### src/rtl/divider4_iter.sv
// Iterative restoring divider: one quotient bit per clock, MSB first.
// Results are registered and held until the next completed division.
module divider4_iter #(
    parameter int width = 4
) (
    input  logic             clk,
    input  logic             rst,
    input  logic             start,
    input  logic [width-1:0] dividend,
    input  logic [width-1:0] divisor,
    output logic             busy,
    output logic             done,
    output logic [width-1:0] quotient,
    output logic [width-1:0] remainder,
    output logic             div_by_zero
);

    localparam int CW = $clog2(width + 1);

    typedef enum logic [1:0] {
        IDLE = 2'd0,
        RUN  = 2'd1,
        DONE = 2'd2
    } state_t;

    state_t           state_q, state_d;
    logic [CW-1:0]    count_q, count_d;
    logic [width-1:0] dvd_q, dvd_d;
    logic [width-1:0] dvs_q, dvs_d;
    logic [width-1:0] rem_q, rem_d;
    logic [width-1:0] quo_q, quo_d;
    logic [width-1:0] quotient_q, quotient_d;
    logic [width-1:0] remainder_q, remainder_d;
    logic             done_q, done_d;
    logic             dbz_q, dbz_d;

    logic [width:0]   partial_s;
    logic             q_bit_s;
    logic [width-1:0] rem_step_s;
    logic [width-1:0] quo_step_s;

    // One restoring step on the working registers
    always_comb begin
        partial_s = {rem_q, dvd_q[width-1]};
        if (partial_s >= {1'b0, dvs_q}) begin
            q_bit_s    = 1'b1;
            // Difference is below the divisor, so it fits in width bits
            rem_step_s = partial_s[width-1:0] - dvs_q;
        end else begin
            q_bit_s    = 1'b0;
            rem_step_s = partial_s[width-1:0];
        end
        quo_step_s = {quo_q[width-2:0], q_bit_s};
    end

    // Next-state, working datapath and result registers
    always_comb begin
        state_d     = state_q;
        count_d     = count_q;
        dvd_d       = dvd_q;
        dvs_d       = dvs_q;
        rem_d       = rem_q;
        quo_d       = quo_q;
        quotient_d  = quotient_q;
        remainder_d = remainder_q;
        done_d      = 1'b0;
        dbz_d       = 1'b0;
        case (state_q)
            IDLE: begin
                if (start) begin
                    dvd_d = dividend;
                    dvs_d = divisor;
                    rem_d = {width{1'b0}};
                    quo_d = {width{1'b0}};
                    if (divisor != {width{1'b0}}) begin
                        state_d = RUN;
                        count_d = CW'(width);
                    end else begin
                        state_d     = DONE;
                        done_d      = 1'b1;
                        dbz_d       = 1'b1;
                        quotient_d  = {width{1'b1}};
                        remainder_d = dividend;
                    end
                end else begin
                    state_d = IDLE;
                end
            end
            RUN: begin
                dvd_d   = {dvd_q[width-2:0], 1'b0};
                rem_d   = rem_step_s;
                quo_d   = quo_step_s;
                count_d = count_q - CW'(1);
                if (count_q == CW'(1)) begin
                    state_d     = DONE;
                    done_d      = 1'b1;
                    quotient_d  = quo_step_s;
                    remainder_d = rem_step_s;
                end else begin
                    state_d = RUN;
                end
            end
            DONE: begin
                state_d = IDLE;
            end
            default: begin
                state_d = IDLE;
            end
        endcase
    end

    // State and datapath registers with synchronous reset
    always_ff @(posedge clk) begin
        if (rst) begin
            state_q     <= IDLE;
            count_q     <= {CW{1'b0}};
            dvd_q       <= {width{1'b0}};
            dvs_q       <= {width{1'b0}};
            rem_q       <= {width{1'b0}};
            quo_q       <= {width{1'b0}};
            quotient_q  <= {width{1'b0}};
            remainder_q <= {width{1'b0}};
            done_q      <= 1'b0;
            dbz_q       <= 1'b0;
        end else begin
            state_q     <= state_d;
            count_q     <= count_d;
            dvd_q       <= dvd_d;
            dvs_q       <= dvs_d;
            rem_q       <= rem_d;
            quo_q       <= quo_d;
            quotient_q  <= quotient_d;
            remainder_q <= remainder_d;
            done_q      <= done_d;
            dbz_q       <= dbz_d;
        end
    end

    assign busy        = (state_q != IDLE);
    assign done        = done_q;
    assign quotient    = quotient_q;
    assign remainder   = remainder_q;
    assign div_by_zero = dbz_q;

endmodule

### config.mk
export PLATFORM = ihp-sg13g2
export DESIGN_NAME = divider4_iter
export DESIGN_NICKNAME = d
export VERILOG_FILES = /design/src/rtl/divider4_iter.sv
export SDC_FILE = /design/constraint.sdc
export NUM_CORES = 1
export LEC_CHECK = 0
export BUFFER_PORTS_ARGS = -buffer_cell sg13g2_buf_2
export CAP_MARGIN = 15
export CORE_MARGIN = 20
export CORE_UTILIZATION = 35
export DETAILED_ROUTE_END_ITERATION = 8
export GPL_TIMING_DRIVEN = 0
export PLACE_DENSITY = 0.53
export SYNTH_ARGS = -nofsm -noshare
export SYNTH_HDL_FRONTEND = slang
export SYNTH_SLANG_ARGS = --single-unit
export TNS_END_PERCENT = 20
### constraint.sdc
create_clock -name clk -period 1.4 [get_ports clk]
set_input_delay 0.07 -clock clk [delete_from_list [all_inputs] [get_ports clk]]
set_output_delay 0.07 -clock clk [all_outputs]
set_load 0.01 [all_outputs]
; ---- Yosys cells after proc, flatten, opt, wreduce, memory -nomap -nowiden
; Cells that the tools add are included.
[classes]
add_sub_neg = 2
magnitude_cmp = 1
eq_ne = 6
n_mux = 26
bitwise_logic = 1
n_reduce_logical = 9
[ops]
columns = operator, n
row1 = 4-bit two-way mux, 9
row2 = 4-bit case mux with 2 select lines, 4
row3 = 3-bit case mux with 2 select lines, 2
row4 = 2-bit != test (second input constant), 4
row5 = 2-bit two-way mux, 3
row6 = 3-bit two-way mux, 2
row7 = 5-bit by 4-bit >= comparator with 1-bit output, 1
row8 = 1-bit two-way mux, 4
row9 = 2-bit case mux with 2 select lines, 1
row10 = 2-bit AND reduction, 2
row11 = 4-bit AND reduction, 1
row12 = 2-bit nonzero test, 2
row13 = 4-bit nonzero test, 1
row14 = 4-bit subtractor, 1
row15 = 3-bit by 1-bit == test with 1-bit output (second input constant), 1
row16 = 3-bit AND reduction, 1
row17 = 3-bit by 1-bit subtractor with 3-bit output (second input constant), 1
row18 = 2-bit by 1-bit == test with 1-bit output (second input constant), 1
row19 = 2-bit logical NOT, 1
row20 = 1-bit case mux with 2 select lines, 1
row21 = 2-bit OR reduction, 1
row22 = 1-bit inverter, 1
[word_totals]
regBits = 30
out_inout_bits = 11

; ---- Logic depth before layout (Yosys ltp)
; Gate-level depths: netlist of the first run.
[depth]
word_depth = 4
ltp_mapped = 7

; ---- Least setup slack after synthesis of the first run
; Ideal clock, no wire load.
[synth_timing]
kind = reg2reg
start = register dvs_q[0]
end = register remainder_q[3] (netlist: remainder[3])
setup_ns = 0.138
arrival_ns = 0.966
t_required_ns = 1.262
slack_ns = 0.296
stages_incl_launch_ff = 7
synth_period_minus_slack_ns = 1.104
cell_sequence = dfrbpq_1 -> nor2b_2 -> or2_2 -> a221oi_1 -> xnor2_1 -> mux2_1 -> a221oi_1
[synth_between]
elab_chain_cells = 4
elab_cells_between_ends = 5
[synth_rtl]
columns = item, line_no
row1 = from (decl), 29  ; logic [width-1:0] dvs_q, dvs_d;
row2 = from (signal assigned), 118  ; dvs_q <= {width{1'b0}};
row3 = from (signal assigned), 129  ; dvs_q <= dvs_d;
row4 = 4-bit subtractor / 5-bit by 4-bit >= comparator with 1-bit output (equally long branches), "48, 45"
row5 = 4-bit two-way mux *, 45  ; if (partial_s >= {1'b0, dvs_q}) begin
row6 = 4-bit two-way mux *, 94  ; if (count_q == CW'(1)) begin
row7 = 4-bit case mux with 2 select lines *, 68  ; case (state_q)
row8 = to (signal assigned), 122  ; remainder_q <= {width{1'b0}};
row9 = to (signal assigned), 133  ; remainder_q <= remainder_d;
row10 = to (decl), 33  ; logic [width-1:0] remainder_q, remainder_d;
; Mark *: on every way between the ends. The rest lies on a longest branch, timed or not. The select of a mux whose other input is x is not followed.
; A chain may end at the register's enable or synchronous reset.

; ---- Worst setup path after layout of the first run
[layout_timing]
start = register state_q[0]
end = register remainder_q[1] (netlist: remainder[1])
[layout_between]
elab_chain_cells = 3
elab_cells_between_ends = 8
[layout_rtl]
columns = item, line_no
row1 = from (decl), 26  ; state_t state_q, state_d;
row2 = from (signal assigned), 126  ; state_q <= state_d;
row3 = 2-bit by 1-bit == test with 1-bit output / 2-bit logical NOT (equally long branches), 68
row4 = 2-bit != test (no line) / 2-bit nonzero test (equally long branches), -
row5 = 4-bit AND reduction (no line), -
; Several ways; a longest one is shown, not always the timed one.

==> results.toml, run 1 <==
[status]
outcome = "complete, no violations"

[synthesis]
netlist_area_sq_um = 2780
total_number_of_yosys_warnings = 1
synth.distinct_cells = 26
synth-seq-cells = 29
syn_avg_cell_area_sq_um = 15.4
synthCells = 180
seq_area_frac_synth_pct = 51.1

[final_layout]
layout-area-overhead-vs-synth_pct = 21.8
most-common-layout-cells = "tiehi, dfrbpq_1, nand2_1"
final_area_sq_um = 3380
layout_nets = 259
drive_gt1_share_pct = 15.3
postLayoutCoreUtil_pct = 45.8
final_cell_count_no_fill = 249
insertedDiodeCount = 0
most_common_cell_after_layout_fill_and_taps_aside = "tiehi"

[power_and_ir_drop]
p_total_mw = 1.82
p_per_area_nw_per_um2 = 537
leakagePower_nw = 257
ir_worst_vdd_v = 0.00377

[placed_design]
hpwl_um = 4380
placedInstanceArea_sq_um = 3220
post-place-ws_ps = -51.7
routabilityCongestion = 0.495
placed_cells_incl_taps = 236
count_of_input_and_output_buffers = 21

[sta]
post-route-min-period_ps = 1290
unrepaired_setup_endpoints_after_global_routing = "no"
final.setup_skew_ps = 7.01
number_of_hold_violations_in_the_final_report = 0
final_max_slew_viol_count = 0
fin_setup_tns_ps = 0
tightest_slew_ps = 250
worst_slack_ps = 107
final-setup-viol-count = 0
highest_achievable_clock_rate_ghz = 0.774
max-slew-margin-rel_pct = 90.0
fin_hold_ws_ps = 33.8
fanout_violations = 0
fin_crit_sh_pct = 92.3

[clocking]
clk_latency_ps = 220
number_of_sinks_on_the_clock_net = 29
htree_levels = 3
tritoncts = "built"
path_clk_slew_ps = 40
cts-root-buf = "buf_4"
tritoncts.num_buffers = 9
hold_buffers = 0
clk_path_buf_depth = 2

[floorplanning]
die_y_um = 129
dieWidth_um = 129
io_pins = 22
fp.coreArea_sq_um = 7380
placementRows = 22
tapcell.inserted = 0
floorplan.initialDensity_pct = 37.6
die_area_sq_um = 16700

[global_routing]
via_count_of_the_first_global_routing_pass = 1464
gr-total-overflow = 0
global_route_wire_length_before_repair_um = 8860
initial_antenna_violation_count = 0
grt_max_degree = 9
grtUsageTotal_pct = 5.05

[drt]
drt-vias-per-instance = 5.52
detail_route.first_pass.iterations = 4
postRouteAntennaNets = 0
metal2Wirelength_um = 2980
post_drt_wl_per_cell_um = 22.3
metal3RoutedLength_um = 2510
finalWirelength_um = 5550
metal4_length_um = 54
drc_violations = 0
dr_total_vias = 1375
dr.first_iter.drc_count = 77

[setup_path]
critical_path.cell_chain = "nor2_1, nand2_2, or2_1, nor2b_2, buf_4, buf_2, a21oi_1, a221oi_1"
timing.critical_path.to_type = "flip-flop"
crit_slowest_cell = "dfrbpq_2"
path_class = "reg -> reg"
critical-path-max-stage-delay_ps = 220
worst_path_dominant_cell_family = "simple AND/OR/NAND/NOR gates"
crit_fanout = 8
cp-start-kind = "flip-flop"
timing.critical_path.buf_inv = 2
cp.arrival_ps = 1380
timing.critical_path.required_ps = 1490

[worst_hold_path]
hp-class = "in -> reg"

[job]
max_cap_violations = 0
==> synthesized netlist by cell type <==
library cell	number	area (sq um)
o21ai_1	8	72.6
a22oi_1	5	54.2
nor3_1	10	90.7
xnor2_1	2	29.0
or2_1	4	36.3
nor2_1	17	123
nand2_2	1	10.9
or2_2	1	10.9
tiehi	1	7.26
mux2_1	1	18.1
nor4_1	4	43.5
a21o_1	1	12.7
a21oi_1	21	191
dfrbpq_1	29	1420
nand2_1	23	167
and2_1	5	45.4
nor2b_1	11	99.8
buf_4	1	14.5
nand3b_1	2	25.4
buf_1	6	43.5
or4_1	1	14.5
nor2b_2	2	25.4
inv_1	11	59.9
nand2b_1	4	36.3
nand3_1	1	9.07
a221oi_1	8	116
==> repair_timing <==
action,CTS,global route
setup endpoints to repair,1,6
gates resized for setup,1,2
setup buffers,0,1
cloned,0,0
==> metal layers <==
layer   vias up  global-route usage, %  part of all wire, %
Metal3       11                   8.04                   45
Metal2      613                   12.7                   54
Metal5        -                      0                    0
Metal4        0                      0                 0.97
Metal1      751                      -                    -
==> power breakdown <==
group / internal [mW] / switching (mW)
Sequential: 1.17 / 0.0217
Combinational: 0.0724 / 0.106
Clock: 0.241 / 0.203
==> final cells by class <==
cell class	instances	area [sq um]
sequential	29	1420
tie	29	210
buffer	7	58.1
clock buffer	9	131
timing repair buffer	29	250
clock inverter	3	16.3
inverter	11	59.9
multi-input combinational	132	1230
fill	472	4000
==> final timing paths <==
check                           startpoint      endpoint  slack (ps)  depth (start not counted)
worst max-delay path            state_q[0]  remainder[1]         110                          8
worst min-delay path            divisor[3]      dvs_q[3]          30                          3
worst max register to register  state_q[0]  remainder[1]         110                          8
worst min register to register    dvd_q[2]      dvd_q[2]         300                          2
==> logic make-up after synthesis <==
family                    after synthesis  share of synthesized area, %
AOI/OAI and AO/OA                      43                          16.1
xor gates and xnor gates                2                          1.05
buffers and inverters                  18                          4.25
DFF                                    29                          51.1
muxes                                   1                         0.653
other                                   1                         0.261
and+or+nand+nor                        86                          26.6
==> sequential cells by signal, summed over array words and instances, names as in the netlist <==
| signal | cells |
|---|---|
| state_q | 2 |
| quotient | 4 |
| remainder | 4 |
| count_q | 3 |
| div_by_zero | 1 |
| dvd_q | 4 |
| rem_q | 4 |
| quo_q | 3 |
| dvs_q | 4 |
==> tightest hold or removal path, delay by kind of cell <==
family | cells | cell delay (ps)
AOI/OAI and AO/OA | 1 | 50
buffers and inverters | 1 | 60
and+or+nand+nor | 1 | 30
Note: power is estimated with default switching activity, not from simulation.
==> run 2, diff against run 1 <==
Clock period 1.4 ns to 1.6 ns, I/O delays scaled along.
==> results.toml, run 2 (synthesized netlist as in run 1, its figures left out) <==
[status]
outcome = "complete, no violations"

[setup_path]
cp.arrival_ps = 1520
critical-path-max-stage-delay_ps = 250
timing.critical_path.required_ps = 1690
timing.critical_path.to_type = "flip-flop"
critical_path.cell_chain = "nor2_1, nand2_2, or2_1, nor2b_2, buf_4, buf_1, a21oi_1, a221oi_1"
cp-start-kind = "flip-flop"
path_class = "reg -> reg"
timing.critical_path.buf_inv = 2
crit_fanout = 8
worst_path_dominant_cell_family = "simple AND/OR/NAND/NOR gates"
crit_slowest_cell = "dfrbpq_1"

[floorplanning]
floorplan.initialDensity_pct = 37.6
placementRows = 22
die_area_sq_um = 16700
io_pins = 22
tapcell.inserted = 0
die_y_um = 129
fp.coreArea_sq_um = 7380
dieWidth_um = 129

[drt]
metal4_length_um = 112
metal2Wirelength_um = 2890
drc_violations = 0
drt-vias-per-instance = 5.50
dr.first_iter.drc_count = 65
postRouteAntennaNets = 0
finalWirelength_um = 5530
metal3RoutedLength_um = 2530
detail_route.first_pass.iterations = 4
dr_total_vias = 1365
post_drt_wl_per_cell_um = 22.3

[job]
max_cap_violations = 0

[sta]
final.setup_skew_ps = 7.22
max-slew-margin-rel_pct = 90.3
worst_slack_ps = 171
final-setup-viol-count = 0
fin_crit_sh_pct = 89.3
tightest_slew_ps = 244
highest_achievable_clock_rate_ghz = 0.700
fin_setup_tns_ps = 0
fanout_violations = 0
post-route-min-period_ps = 1430
final_max_slew_viol_count = 0
unrepaired_setup_endpoints_after_global_routing = "no"
number_of_hold_violations_in_the_final_report = 0

[clocking]
tritoncts = "built"
tritoncts.num_buffers = 9
clk_latency_ps = 220
cts_setup_buffers = 0
hold_buffers = 0
path_clk_slew_ps = 40
htree_levels = 3
number_of_sinks_on_the_clock_net = 29
post_cts_resize_count = 0
cts-root-buf = "buf_4"
clk_path_buf_depth = 2

[global_routing]
initial_antenna_violation_count = 0
grt_max_degree = 9
global_route_wire_length_before_repair_um = 8860
via_count_of_the_first_global_routing_pass = 1464
grtUsageTotal_pct = 5.05
gr-total-overflow = 0

[worst_hold_path]
hp-class = "in -> reg"

[final_layout]
drive_gt1_share_pct = 14.1
final_area_sq_um = 3370
layout_nets = 258
most-common-layout-cells = "dfrbpq_1, tiehi, nand2_1"
layout-area-overhead-vs-synth_pct = 21.3
insertedDiodeCount = 0
fill_cells = 472

[placed_design]
hpwl_um = 4380
count_of_input_and_output_buffers = 21
placedInstanceArea_sq_um = 3220
routabilityCongestion = 0.495
post-place-ws_ps = 148

[power_and_ir_drop]
p_per_area_nw_per_um2 = 471
p_total_mw = 1.59
leakagePower_nw = 258
ir_worst_vdd_v = 0.00329
## run 2: cell types whose count changed in the layout (fill, tap and decap cells not counted), sizes merged
cell	previous run	this run
buf	45	44
## run 2: worst register-to-register path: cells and delay by family, from the launching register on
| family | cells | stage delay (ps) |
|---|---|---|
| and+or+nand+nor | 4 | 500 |
| AOI/OAI and AO/OA | 2 | 210 |
| buffers and inverters | 2 | 320 |
| DFF | 1 | 250 |
## run 2: routing by layer
metal | vias to the layer above | part of all wire (%) | GRT usage [%]
Metal5 | - | 0 | 0
Metal4 | 0 | 2.0 | 0
Metal3 | 19 | 46 | 8.04
Metal2 | 597 | 52 | 12.7
Metal1 | 749 | - | -
## run 2: path summary, 6_finish.rpt
kind | endpoint | from | slack (ps) | depth (start not counted)
worst max register to register | remainder[1] | state_q[0] | 170 | 8
worst min-delay path | dvs_q[3] | divisor[3] | 40 | 3
worst min register to register | dvd_q[2] | dvd_q[2] | 310 | 2
worst max-delay path | remainder[1] | state_q[0] | 170 | 8
## run 2: area by class of cell
type / count / area [sq um] / area share (%)
Timing Repair Buffer: 28 / 241 / 7.16
Clock inverter: 3 / 16.3 / 0.485
Clock buffer: 9 / 131 / 3.88
Multi-Input combinational cell: 132 / 1230 / 36.6
Sequential cell: 29 / 1420 / 42.2
Inverter: 11 / 59.9 / 1.78
Buffer: 7 / 58.1 / 1.72
Tie cell: 29 / 210 / 6.25
## run 2: stage by stage
step	hold WS [ps]	utilization (%)	std cells
2_1_floorplan	186	-	208
3_3_place_gp	261	42.9	229
3_5_place_dp	273	43.6	236
4_1_cts	36.9	45.6	248
5_1_grt	35.9	45.6	248
6_report	43.3	45.6	248
## run 2: power by group
group | switching (mW) | internal, mW
Combinational | 0.0919 | 0.0627
Sequential | 0.0191 | 1.03
Clock | 0.178 | 0.211
Total | 0.289 | 1.30
